--- config.mk ---
export PLATFORM = asap7
export DESIGN_NAME = prv664_int_scoreboard
export DESIGN_NICKNAME = d
export VERILOG_FILES = /design/src/rtl/prv664_int_scoreboard_pkg.sv /design/src/rtl/prv664_sb_entry.sv /design/src/rtl/prv664_int_scoreboard.sv
export SDC_FILE = /design/constraint.sdc
export NUM_CORES = 1
export LEC_CHECK = 0
export ABC_CLOCK_PERIOD_IN_PS = 1710
export BUFFER_PORTS_ARGS = -buffer_cell BUFx2_ASAP7_75t_R
export CORE_MARGIN = 1.2
export CORE_UTILIZATION = 55
export CORNER = BC
export DETAILED_ROUTE_END_ITERATION = 12
export GPL_TIMING_DRIVEN = 0
export MAX_ROUTING_LAYER = M5
export PLACE_DENSITY = 0.77
export SYNTH_ARGS = -nofsm -noshare
export SYNTH_HDL_FRONTEND = slang
export SYNTH_HIERARCHICAL = 1
export SYNTH_MINIMUM_KEEP_SIZE = 0
export SYNTH_SLANG_ARGS = --single-unit
--- constraint.sdc ---
# times in ps, capacitances in fF
create_clock -name clk_i -period 1710 [get_ports clk_i]
set_clock_uncertainty 15 [all_clocks]
set_input_delay 171 -clock clk_i [delete_from_list [all_inputs] [get_ports clk_i]]
set_output_delay 171 -clock clk_i [all_outputs]
set_load 0.5 [all_outputs]
--- src/rtl/prv664_int_scoreboard_pkg.sv ---
// Shared prv664 scoreboard types and sizes.
// Reused by both the integer and floating-point scoreboards.
package prv664_int_scoreboard_pkg;

    localparam int unsigned NREG   = 32;
    localparam int unsigned ITAG_W = 8;
    localparam int unsigned NWB    = 2;
    localparam int unsigned RIDX_W = 5;
    localparam int unsigned CNT_W  = 6;

    typedef struct packed {
        logic              busy;
        logic [ITAG_W-1:0] itag;
    } sb_entry_t;

    function automatic logic [CNT_W-1:0] popcount(input logic [NREG-1:0] v);
        logic [CNT_W-1:0] cnt;
        cnt = '0;
        for (int i = 0; i < int'(NREG); i++) begin
            cnt = cnt + CNT_W'(v[i]);
        end
        return cnt;
    endfunction

endpackage

--- src/rtl/prv664_sb_entry.sv ---
// One scoreboard register entry: busy bit and owner tag.
// Priority within the entry: reset > flush > set > tag-matched release.
module prv664_sb_entry
    import prv664_int_scoreboard_pkg::*;
(
    input  logic                       clk_i,
    input  logic                       arst_i,
    input  logic                       i_flush,
    input  logic                       i_set,
    input  logic [ITAG_W-1:0]          i_set_itag,
    input  logic [NWB-1:0]             i_rel,
    input  logic [NWB-1:0][ITAG_W-1:0] i_rel_itag,
    output sb_entry_t                  o_next_c,
    output sb_entry_t                  o_entry
);

    sb_entry_t r_entry;
    sb_entry_t w_next;
    logic      w_rel_hit;

    // Release only when the writer still owns the register
    always_comb begin
        w_rel_hit = 1'b0;
        for (int k = 0; k < int'(NWB); k++) begin
            if (i_rel[k] && (i_rel_itag[k] == r_entry.itag)) begin
                w_rel_hit = 1'b1;
            end
        end
    end

    always_comb begin
        w_next = r_entry;
        if (i_flush) begin
            w_next = '0;
        end else if (i_set) begin
            w_next.busy = 1'b1;
            w_next.itag = i_set_itag;
        end else if (r_entry.busy && w_rel_hit) begin
            w_next.busy = 1'b0;
        end
    end

    always_ff @(posedge clk_i) begin
        if (arst_i) begin
            r_entry <= '0;
        end else begin
            r_entry <= w_next;
        end
    end

    assign o_next_c = w_next;
    assign o_entry  = r_entry;

endmodule

--- src/rtl/prv664_int_scoreboard.sv ---
// Integer-register scoreboard: tracks owning itag per destination register,
// set from dispatch, released on tag-matched writeback, cleared on flush.
module prv664_int_scoreboard
    import prv664_int_scoreboard_pkg::*;
(
    input  logic                       clk_i,
    input  logic                       arst_i,
    input  logic                       flush_i,
    input  logic                       upd0_write,
    input  logic [RIDX_W-1:0]          upd0_rdindex,
    input  logic [ITAG_W-1:0]          upd0_itag,
    input  logic                       upd1_write,
    input  logic [RIDX_W-1:0]          upd1_rdindex,
    input  logic [ITAG_W-1:0]          upd1_itag,
    input  logic [NWB-1:0]             wb_valid,
    input  logic [NWB-1:0][RIDX_W-1:0] wb_rdindex,
    input  logic [NWB-1:0][ITAG_W-1:0] wb_itag,
    output logic [NREG-1:0]            busy_flag,
    output logic [NREG-1:0][ITAG_W-1:0] id_flag,
    output logic [CNT_W-1:0]           busy_cnt
);

    logic [NREG-1:0]  w_busy;
    logic [NREG-1:0]  w_next_busy;
    logic [CNT_W-1:0] r_busy_cnt;

    // Register 0 is hardwired free
    assign w_busy[0]      = 1'b0;
    assign w_next_busy[0] = 1'b0;
    assign id_flag[0]     = '0;

    for (genvar g = 1; g < int'(NREG); g++) begin : g_ent
        logic                  w_set0;
        logic                  w_set1;
        logic [NWB-1:0]        w_rel;
        sb_entry_t             w_next;
        sb_entry_t             w_entry;

        assign w_set0 = upd0_write && (upd0_rdindex == RIDX_W'(g));
        assign w_set1 = upd1_write && (upd1_rdindex == RIDX_W'(g));

        always_comb begin
            w_rel = '0;
            for (int k = 0; k < int'(NWB); k++) begin
                w_rel[k] = wb_valid[k] && (wb_rdindex[k] == RIDX_W'(g));
            end
        end

        // Younger port 1 wins the tag when both claim the same register
        prv664_sb_entry u_entry (
            .clk_i      (clk_i),
            .arst_i     (arst_i),
            .i_flush    (flush_i),
            .i_set      (w_set0 || w_set1),
            .i_set_itag (w_set1 ? upd1_itag : upd0_itag),
            .i_rel      (w_rel),
            .i_rel_itag (wb_itag),
            .o_next_c   (w_next),
            .o_entry    (w_entry)
        );

        assign w_busy[g]      = w_entry.busy;
        assign w_next_busy[g] = w_next.busy;
        assign id_flag[g]     = w_entry.itag;
    end

    // Count is registered alongside the busy vector it describes
    always_ff @(posedge clk_i) begin
        if (arst_i) begin
            r_busy_cnt <= '0;
        end else begin
            r_busy_cnt <= popcount(w_next_busy);
        end
    end

    assign busy_flag = w_busy;
    assign busy_cnt  = r_busy_cnt;

endmodule

=== Word-level counts from Yosys, hierarchy flattened ===
Cells that the tools add are included.

* Add/subtract/negate cells: 30
* $mul: 0
* Divide/modulo/power cells: 0
* Order comparisons: 0
* Equality and inequality tests: 186
* Shift operators: 0
* Multiplexer cells: 217
* Bitwise logic cells: 0
* Reduce and logical (&&, ||, !) cells: 249

{| class="wikitable"
|+ Operators with widths
! operator !! number
|-
| 8-bit == test || 62
|-
| 8-bit 2-to-1 mux || 62
|-
| 5-bit == test (second input constant) || 64
|-
| 9-bit 2-to-1 mux || 31
|-
| 1-bit logical AND || 217
|-
| 5-bit by 4-bit == test with 1-bit output (second input constant) || 32
|-
| 6-bit by 1-bit adder with 6-bit output || 25
|-
| 1-bit 2-to-1 mux || 124
|-
| 5-bit by 3-bit == test with 1-bit output (second input constant) || 16
|-
| 5-bit by 2-bit == test with 1-bit output (second input constant) || 8
|-
| 1-bit logical OR || 31
|-
| 5-bit by 1-bit == test with 1-bit output (second input constant) || 4
|-
| 5-bit by 1-bit adder with 6-bit output || 1
|-
| 4-bit by 1-bit adder with 5-bit output || 1
|-
| 3-bit by 1-bit adder with 4-bit output || 1
|-
| 2-bit by 1-bit adder with 3-bit output || 1
|-
| 1-bit by 1-bit adder with 2-bit output || 1
|-
| 2-bit OR reduction || 1
|}

* Register bits: 285
* Latch bits: 0
* RAM bits: 0
* Bits in read-only memories: 0
* Bits of input ports: 59
* Logic and storage cells: 745
* Memories: 0

=== Longest topological paths before layout ===
Gate-level depths: netlist (run 1).

* Depth in word-level cells: 39
* Mapped depth: 27
* Gate-level depth less buffers: 26

=== Cells and area by module ===
The synthesis (run 1) kept the hierarchy.

{| class="wikitable"
|+ By module, submodules not included
! module !! instances !! cells an instance !! area an instance (um^2) !! seq. area each (um^2)
|-
| prv664_sb_entry || 31 || 83 || 10.148 || 2.624
|-
| prv664_int_scoreboard || 1 || 901 || 83.777 || 1.458
|}

=== Worst setup path before layout (run 1) ===
Ideal clock, no wire load.

* Path kind: input port to flip-flop
* Start: input wb_rdindex[7] in the netlist's numbering
* End: register r_busy_cnt[3], in the netlist busy_cnt[3]
* Library setup time: 15.0 ps
* Arrival time: 750.4 ps
* Setup slack: 929.6 ps
* Cell stages on the path: 25
* Cells stage by stage: BUFx2 -> NOR2x1 -> AND3x1 -> AND2x2 -> INVx1 -> OR5x1 -> OR4x1 -> AO31x2 -> INVx1 -> FAx1 -> FAx1 -> FAx1 -> INVx1 -> FAx1 -> INVx1 -> FAx1 -> INVx1 -> FAx1 -> INVx1 -> FAx1 -> FAx1 -> FAx1 -> XNOR2x2 -> XNOR2x2 -> AND2x2

{| class="wikitable"
|+ RTL lines
! item !! line !! RTL
|-
| start: declaration || prv664_int_scoreboard.sv:16 || <nowiki>input logic [NWB-1:0][RIDX_W-1:0] wb_rdindex,</nowiki>
|-
| end signal: assignment || prv664_int_scoreboard.sv:72 || <nowiki>r_busy_cnt <= popcount(w_next_busy);</nowiki>
|-
| end: declaration || prv664_int_scoreboard.sv:25 || <nowiki>logic [CNT_W-1:0] r_busy_cnt;</nowiki>
|}

==> impl_metrics.toml, run 1 <==
[routing]
wire_per_inst_um = 3.11
drtIter0Drc = 781
firstDrtPassIters = 6
drc = 0
routed_wl_mm = 12.8
via_per_inst = 7.97
vias = 32700
final_antenna_net_count = 0

[final_layout]
nFillCells = 4236
synthToLayoutAreaGrowth_pct = 9.95
final_layout_size_suffix_gt1_share_pct = 55.2
num-nets-final = 3923
fin_area_um2 = 438
diodes = 0

[sta]
slew_violations = 0
tightestPinTransition_ps = 310
rsz0062_at_grt = "no"
finalSetupTns_ps = 0
fmax_ghz = 1.14
max_slew_margin_pct = 3.06
hold_ws_ps = 50.3
hold_viol = 0
min_period_ps = 875
setup_viol = 0
finalCritPeriodShare_pct = 51.2

[cts]
cts_root_buf = "BUFx8"
post_cts_resize_count = 0
h-tree-depth = 1
clock-sinks = 284
cts_hold_buf = 0
path_clk_slew_ps = 14
clockBufferDepth = 3
postCtsSetupBuffers = 0
insertion_delay_ps = 69
tritoncts = "done"
cts_made_buffers = 17

[critical_path]
crit_path_start_kind = "primary input"
required_ps = 1751
worstPathArrival_ps = 917
crit_type = "in2reg"
endpoint_kind = "flop"
crit_fanout = 62
ff2ff_path_depth = 21

[floorplanning]
ios = 353
rows = 99
dieArea_um2 = 859
die_w_um = 29.3
die_height_um = 29.3
coreArea_um2 = 717
start_util_pct = 55.5

[synth]
synth_flop_cell = "DFFHQNx1"
synth-seq-area-share_pct = 20.8
yosysUniqueCellTypes = 38
yosys_warnings = 63
synth-async-reset-ratio_pct = 0
syn-instance-count = 3474
ys_ff_latch = 284
postSynthAreaPerCell_um2 = 0.115
synth_area_um2 = 398

[pwr]
swShare_pct = 29.2
p_int_mw = 0.440
combPwrFrac_pct = 25.4
seqPwrFrac_pct = 41.6
p_clk_share_pct = 33.0
p_per_area_mw_per_mm2 = 1420
ir_worst_vdd_v = 0.00104
power_switching_mw = 0.181
p_leak_nw = 320
p_total_mw = 0.621

[place]
io_buffers = 336
post-dp-hpwl_mm = 8.97
place_congestion = 0.780
place_area_um2 = 430

[global_routing]
grt_max_degree = 66
globalRoute.totalOverflow = 0
grt_pass1_wl_mm = 17.6
track_usage_pct = 22.1
grt_pass1_vias = 27600

[outcome]
outcome = "finished clean"

[hold_path]
hp-class = "reg2reg"
hold_path_depth = 3

[flow_run]
cap_violations = 0
-- worst paths after layout --
check | startpoint | endpoint | slack [ps]
worst max-delay path | flush_i | busy_cnt[3]$_SDFF_PP0_ | 835
worst min-delay path | g_ent[18].u_entry/o_entry[8]$_SDFF_PP0_ | g_ent[18].u_entry/o_entry[8]$_SDFF_PP0_ | 50
worst max register to register | g_ent[8].u_entry/o_entry[5]$_SDFF_PP0_ | busy_cnt[3]$_SDFF_PP0_ | 1034
worst min register to register | g_ent[18].u_entry/o_entry[8]$_SDFF_PP0_ | g_ent[18].u_entry/o_entry[8]$_SDFF_PP0_ | 50
-- routing by layer --
metal,wire (um),vias up,track usage (%)
M6,0,0,-
M3,6070,2936,34.9
M5,497,0,3.65
M4,1770,390,4.05
M7,0,-,-
M1,-,11700,-
M2,4410,17700,39.9
-- power groups by stage --
stage	registers (mW)	logic [mW]	clock network, mW
after floorplan	0.266	0.109	0
after global placement	0.267	0.154	0
after detailed placement	0.267	0.154	0
after CTS	0.259	0.155	0.204
after global routing	0.258	0.161	0.211
final	0.259	0.158	0.205
-- cells in the mapped netlist, drive strengths merged (33+ instances only) --
cell type  instances  area (um^2)
XNOR2            438         71.2
DFFHQN           284         82.8
NAND2            310         28.1
AO21             268         24.3
OR3               62         5.42
NOR2              73         6.50
AND2             533         46.8
OA211            248         28.9
OR4               63         6.43
XOR2              33         5.29
AO32              42         4.90
INV              468         21.0
AND3             120         10.8
BUF              374         28.5
-- final cells by class --
class	instances	area, um^2	area share, %
inverters	468	21.0	4.80
well taps	248	7.23	1.65
clock inverters	5	0.481	0.110
clock buffers	24	6.39	1.46
plain buffers	374	28.5	6.51
flip-flops and latches	284	82.8	18.9
tie cells	10	0.437	0.0999
repair buffers	338	25.1	5.74
multi-input cells	2347	266	60.7
-- sequential cells by signal, indices dropped and copies added (netlist names) --
register,flops
busy_cnt,5
g_ent.u_entry/o_entry,279
-- per-stage QoR --
step | worst slack [ps] | utilization, % | std cells
4_1_cts | 859 | 61.0 | 4096
6_report | 835 | 61.1 | 4098
5_1_grt | 816 | 61.1 | 4098
2_1_floorplan | 930 | - | 3483
3_5_place_dp | 789 | 60.0 | 4067
3_3_place_gp | 789 | 60.0 | 4067
-- cell usage in the layout, fill, tap and decap left out, types with 7 or more instances in the layout --
cell type  instances
AND4x1            15
OA211x2          248
AO21x2            59
BUFx16f           16
TIELOx1           10
AND3x1           116
XNOR2x2          376
AND5x1             8
BUFx6f             7
AND4x2            11
AO21x1           209
NOR2x1            71
AO32x1            42
XNOR2x1           62
BUFx4f             7
NAND2x2           16
NAND2x1          294
BUFx3             43
OR5x1             31
AND2x2           530
OR4x1             63
OA31x2            31
BUFx2            657
FAx1              24
INVx1            432
DFFHQNx1         284
XOR2x2            33
INVx2             33
OR3x1             62
AO31x2            31
-- critical path, cell delays in order --
cell and delay, ps:
BUFx2 92, INVx1 64, AND2x2 35, AO31x2 18, FAx1 69, FAx1 50, INVx1 17, FAx1 43
INVx1 14, FAx1 38, INVx1 12, FAx1 38, INVx1 14, FAx1 36, INVx1 12, FAx1 21
FAx1 29, FAx1 26, XNOR2x2 31, XNOR2x2 20, AND2x2 16
-- cell families after synthesis --
group                    share of synthesized area (%)
XOR/XNOR                                          19.2
other                                           0.0110
buffers and inverters                             12.4
adder cells (fa/ha/maj)                           1.30
AO/OA/AOI/OAI                                     18.2
flip-flops                                        20.8
AND/OR/NAND/NOR                                   28.1
Note: power is estimated with default switching activity, not from simulation.
==> run 2: changes to the inputs <==
- ABC_CLOCK_PERIOD_IN_PS: 1710 -> 730
- PLACE_DENSITY: 0.77 -> 0.8
- clock period: 1710 -> 730 ps (I/O delays scaled with it)
==> impl_metrics.toml, run 2 (synthesized netlist as in run 1, its figures left out) <==
[outcome]
outcome = "finished clean"

[sta]
max_slew_margin_pct = 1.48
slew_violations = 0
tightestPinTransition_ps = 315
rsz0062_at_grt = "no"
finalCritPeriodShare_pct = 99.4
fmax_ghz = 1.38
hold_viol = 0
setup_slack_ps = 4.25
setup_viol = 0
min_period_ps = 726

[pwr]
p_int_mw = 1.01
combPwrFrac_pct = 25.8
power_switching_mw = 0.421
p_per_area_mw_per_mm2 = 3270
ir_worst_vdd_v = 0.00213
p_leak_nw = 319
seqPwrFrac_pct = 42.4
p_clk_share_pct = 31.8
swShare_pct = 29.5

[floorplanning]
dieArea_um2 = 859
start_util_pct = 55.5
rows = 99
coreArea_um2 = 717
die_height_um = 29.3
ios = 353
die_w_um = 29.3

[cts]
cts_root_buf = "BUFx8"
tritoncts = "done"
postCtsSetupBuffers = 0
cts_made_buffers = 17
clock-sinks = 284
cts_hold_buf = 0
path_clk_slew_ps = 15
h-tree-depth = 1
clockBufferDepth = 3
insertion_delay_ps = 70

[global_routing]
track_usage_pct = 22.1
globalRoute.totalOverflow = 0
grt_max_degree = 66
grt_pass1_wl_mm = 17.7
grt_pass1_vias = 27800

[place]
dp.cells = 4067
place_congestion = 0.768
io_buffers = 336
place_area_um2 = 430
place_ws_ps = -85.1
post-dp-hpwl_mm = 8.92

[routing]
vias = 32700
firstDrtPassIters = 4
drc = 0
final_antenna_net_count = 0
routed_wl_mm = 12.7
via_per_inst = 7.98
drtIter0Drc = 890
wire_per_inst_um = 3.11

[final_layout]
num-nets-final = 3921
synthToLayoutAreaGrowth_pct = 9.74
largest_register_ffs = 279
fin_area_um2 = 437
layout_common_cells = "654 x BUFx2, 529 x AND2x2, 432 x INVx1, 376 x XNOR2x2, 294 x NAND2x1"
final_layout_size_suffix_gt1_share_pct = 55.2
final_common_cell = "BUFx2"
finalNonFillerCells = 4095
diodes = 0

[critical_path]
required_ps = 772
crit_type = "in2reg"
crit_fanout = 62
worstPathArrival_ps = 768
endpoint_kind = "flop"
crit_path_start_kind = "primary input"

[flow_run]
cap_violations = 0

[hold_path]
hp-class = "in2reg"
[run 2: cell types whose count changed in the layout (fill, tap and decap cells not counted), moves of 2 or more]
cell and delta:
BUFx4 +2, BUFx16f -2, BUFx3 +3, BUFx4f -2, BUFx2 -3
[run 2: final cells by class]
cell class	instances	area [um^2]
Tie cell	10	0.437
Multi-Input combinational cell	2347	266
Inverter	468	21.0
Buffer	374	28.5
Clock inverter	5	0.642
Tap cell	248	7.23
Sequential cell	284	82.8
Clock buffer	23	5.86
Fill cell	4092	280
Timing Repair Buffer	336	24.6
[run 2: what timing repair did]
action,CTS,global route
endpoints found under the setup margin,1,1
hold endpoints to repair,0,0
pin swaps,0,2
cloned,0,0
resized for setup,4,4
[run 2: per-layer routing]
| layer | global-route usage (%) | vias up | wire, um |
|---|---|---|---|
| M7 | - | - | 0 |
| M5 | 3.90 | 0 | 533 |
| M1 | - | 11700 | - |
| M4 | 4.75 | 453 | 2000 |
| M2 | 40.1 | 17400 | 4270 |
| M6 | - | 0 | 0 |
| M3 | 34.0 | 3128 | 5930 |
[run 2: worst paths after layout]
| kind | from | endpoint | slack, ps | cells after the start |
|---|---|---|---|---|
| max | wb_itag[9] | busy_cnt[3]$_SDFF_PP0_ | 4 | 22 |
| min | upd0_rdindex[3] | g_ent[31].u_entry/o_entry[8]$_SDFF_PP0_ | 45 | 4 |
| max reg2reg | g_ent[8].u_entry/o_entry[1]$_SDFF_PP0_ | busy_cnt[3]$_SDFF_PP0_ | 63 | 21 |
| min reg2reg | g_ent[10].u_entry/o_entry[8]$_SDFF_PP0_ | g_ent[10].u_entry/o_entry[8]$_SDFF_PP0_ | 50 | 3 |
[run 2: power groups by stage]
| stage | logic (mW) | clock network [mW] | registers [mW] |
|---|---|---|---|
| after CTS | 0.360 | 0.450 | 0.607 |
| after detailed placement | 0.361 | 0 | 0.626 |
| final | 0.368 | 0.454 | 0.606 |
| after global routing | 0.375 | 0.465 | 0.606 |
| after global placement | 0.359 | 0 | 0.626 |
| after floorplan | 0.256 | 0 | 0.624 |
[run 2: critical path: stages]
cell and delay [ps]:
BUFx4 36, AND2x4 41, OR5x1 34, OR4x1 32, AO31x2 20, FAx1 59, FAx1 55, INVx1 15
FAx1 30, INVx1 14, FAx1 40, INVx1 13, FAx1 39, INVx1 13, FAx1 35, INVx1 12
FAx1 22, FAx1 28, FAx1 25, XNOR2x2 31, XNOR2x2 20, AND2x2 16
[run 2: stage by stage]
| step | total power [mW] | util, % | hold WS, ps | setup TNS [ps] |
|---|---|---|---|---|
| 3_3_place_gp | 0.985 | 60.0 | 49.7 | -206 |
| 5_1_grt | 1.45 | 60.9 | 43.1 | 0 |
| 2_1_floorplan | 0.880 | - | 48.2 | 0 |
| 6_report | 1.43 | 60.9 | 45.3 | 0 |
| 4_1_cts | 1.42 | 60.9 | 40.5 | 0 |
| 3_5_place_dp | 0.987 | 60.0 | 50.2 | -222 |
==> run 3: changes to the inputs <==
- CORE_UTILIZATION: 55 -> 54
- SYNTH_HIERARCHICAL: 1 -> default
- SYNTH_MINIMUM_KEEP_SIZE: 0 -> default
==> impl_metrics.toml, run 3 <==
[pwr]
combPwrFrac_pct = 22.6
p_leak_nw = 285
ir_worst_vdd_v = 0.00189
p_total_mw = 1.47
p_int_mw = 1.03
p_clk_share_pct = 36.4
seqPwrFrac_pct = 41.0
swShare_pct = 29.8
power_switching_mw = 0.439
p_per_area_mw_per_mm2 = 3800

[place]
io_buffers = 317
place_ws_ps = -16.5
post-dp-hpwl_mm = 11.0
place_area_um2 = 379
place_congestion = 0.871

[sta]
hold_ws_ps = 12.9
fmax_ghz = 1.46
rsz0062_at_grt = "no"
tightestPinTransition_ps = 89.7
finalCritPeriodShare_pct = 93.8
setup_slack_ps = 44.9
max_slew_margin_pct = 72.0
slew_violations = 0
setup_viol = 0
min_period_ps = 685
hold_viol = 0

[critical_path]
worstPathArrival_ps = 732
crit_fanout = 10
endpoint_kind = "flop"
cpMaxStageDelayCell = "FAx1"
critical_path.most_common_cell = "FAx1"
required_ps = 777
r2r_slack_ps = 57
path_delay_family = "adder cells"
cp_num_buf_inv = 8
crit_path_start_kind = "primary input"
worstPathCellList = "BUFx2, INVx1, AND4x1, NAND2x1, OA211x2, OR3x1, FAx1, FAx1, INVx1, FAx1, INVx1, FAx1, INVx1, FAx1, INVx1, FAx1, INVx1, FAx1, INVx1, FAx1, FAx1, XNOR2x2, XNOR2x2, AND2x2"
worstSetupPathDepth = 24
crit_type = "in2reg"
cpPeakStageDelay_ps = 57
ff2ff_path_depth = 23

[outcome]
outcome = "finished clean"

[final_layout]
final_common_cell = "BUFx2"
nFillCells = 3369
fin_area_um2 = 387
diodes = 0
synthToLayoutAreaGrowth_pct = 11.0
final_util_pct = 60.9
layout_common_cells = "522 x BUFx2, 348 x INVx1, 314 x XNOR2x2, 284 x DFFHQNx1, 255 x OA211x2"
num-nets-final = 3285
final_layout_size_suffix_gt1_share_pct = 48.8
largest_register_ffs = 279

[cts]
insertion_delay_ps = 72
path_clk_slew_ps = 14
h-tree-depth = 1
postCtsSetupBuffers = 0
clockBufferDepth = 3
tritoncts = "done"
cts_root_buf = "BUFx8"
clock-sinks = 284
cts_made_buffers = 18
post_cts_resize_count = 0

[synth]
yosysUniqueCellTypes = 45
syn-instance-count = 2855
synth_flop_cell = "DFFHQNx1"
ys_top_cells_by_area = "DFFHQNx1 24%, XNOR2x2 14%, OA211x2 8.5%"
synth-seq-area-share_pct = 23.8
postSynthAreaPerCell_um2 = 0.122
yosysTopAreaCellShare_pct = 23.8
synth-async-reset-ratio_pct = 0
synth_area_um2 = 349
yosys_warnings = 1
yosysMostFrequentCell = "INVx1"
synth_top_area_cell = "DFFHQNx1"
synth_commonest_cells = "348 x INVx1, 314 x XNOR2x2, 284 x DFFHQNx1"
ys_ff_latch = 284

[floorplanning]
die_height_um = 27.8
dieArea_um2 = 773
rows = 93
die_w_um = 27.8
start_util_pct = 54.8
ios = 353
coreArea_um2 = 636

[routing]
routed_wl_mm = 14.8
drc = 0
dr_wl_m3_mm = 6.46
vias = 33500
firstDrtPassIters = 6
wl_m4_mm = 3.28
via_per_inst = 9.72
wl_m2_mm = 3.95
drtIter0Drc = 1417
final_antenna_net_count = 0
wire_per_inst_um = 4.30

[global_routing]
grt_pass1_wl_mm = 19.5
track_usage_pct = 28.3
grt_max_degree = 25
grt_pass1_vias = 27400
globalRoute.totalOverflow = 0

[hold_path]
hp-class = "in2reg"
hold_path_depth = 3

[flow_run]
cap_violations = 0
==> run 3: power by group through the flow <==
| stage | clock network (mW) | logic, mW | registers, mW |
|---|---|---|---|
| floorplan | 0 | 0.241 | 0.622 |
| detailed placement | 0 | 0.316 | 0.624 |
| global route | 0.541 | 0.328 | 0.603 |
| finish | 0.535 | 0.333 | 0.604 |
| CTS | 0.524 | 0.317 | 0.605 |
| global placement | 0 | 0.313 | 0.623 |
==> run 3: repair_timing <==
| action | CTS | global route |
|---|---|---|
| hold buffers | 1 | 0 |
| endpoints found under the setup margin | 0 | 0 |
| hold endpoints to repair | 1 | 0 |
==> run 3: cell type report <==
class                      instances  area [um^2]  area share [%]
clock inverter                     7        0.875           0.226
tap                              233         6.79            1.76
timing repair buffer             318         23.2            5.99
clock buffer                      24         7.23            1.87
inverter                         350         15.3            3.96
sequential                       284         82.8            21.4
multi-input combinational       1945          228            58.9
buffer                           275         22.4            5.78
tie                               10        0.437           0.113
==> run 3: worst register-to-register path, stage delays in order (launching register included) <==
cell and delay (ps):
DFFHQNx1 50, XNOR2x2 31, OR5x1 32, OR4x1 28, AO222x2 33, NAND3x1 18, FAx1 56, FAx1 57
INVx1 17, FAx1 33, INVx1 15, FAx1 32, INVx1 13, FAx1 30, INVx1 14, FAx1 31
INVx1 13, FAx1 15, INVx1 14, FAx1 26, FAx1 25, XNOR2x2 30, XNOR2x2 22, AND2x2 15
==> run 3: final timing paths <==
| check | end | from |
|---|---|---|
| worst max-delay path | busy_cnt[3]$_SDFF_PP0_ | upd1_rdindex[4] |
| worst min-delay path | busy_cnt[1]$_SDFF_PP0_ | arst_i |
| worst max register to register | busy_cnt[3]$_SDFF_PP0_ | g_ent[5].u_entry.o_entry[2]$_SDFFE_PP0P_ |
| worst min register to register | g_ent[3].u_entry.o_entry[8]$_SDFF_PP0_ | g_ent[3].u_entry.o_entry[8]$_SDFF_PP0_ |
==> run 3: logic make-up after synthesis <==
group / count (synthesis) / synth area share (%)
other: 1 / 0.0125
buffers and inverters: 625 / 10.8
AO/OA/AOI/OAI: 588 / 19.5
XOR/XNOR: 457 / 21.0
flip-flops: 284 / 23.8
AND/OR/NAND/NOR: 875 / 23.4
adder cells (fa/ha/maj): 25 / 1.44
==> run 3: through the flow <==
step           cells  setup TNS (ps)
2_1_floorplan   2864               0
3_3_place_gp    3414           -10.7
3_5_place_dp    3414           -16.5
4_1_cts         3446               0
5_1_grt         3446               0
6_report        3446               0
==> run 3: routing by layer <==
| layer | share of wire, % | global-route usage [%] | vias to the layer above |
|---|---|---|---|
| M7 | 0 | - | - |
| M6 | 0 | - | 0 |
| M5 | 7.6 | 8.26 | 0 |
| M4 | 22 | 11.6 | 1086 |
| M3 | 44 | 42.1 | 5057 |
| M2 | 27 | 45.0 | 16900 |
| M1 | - | - | 10400 |
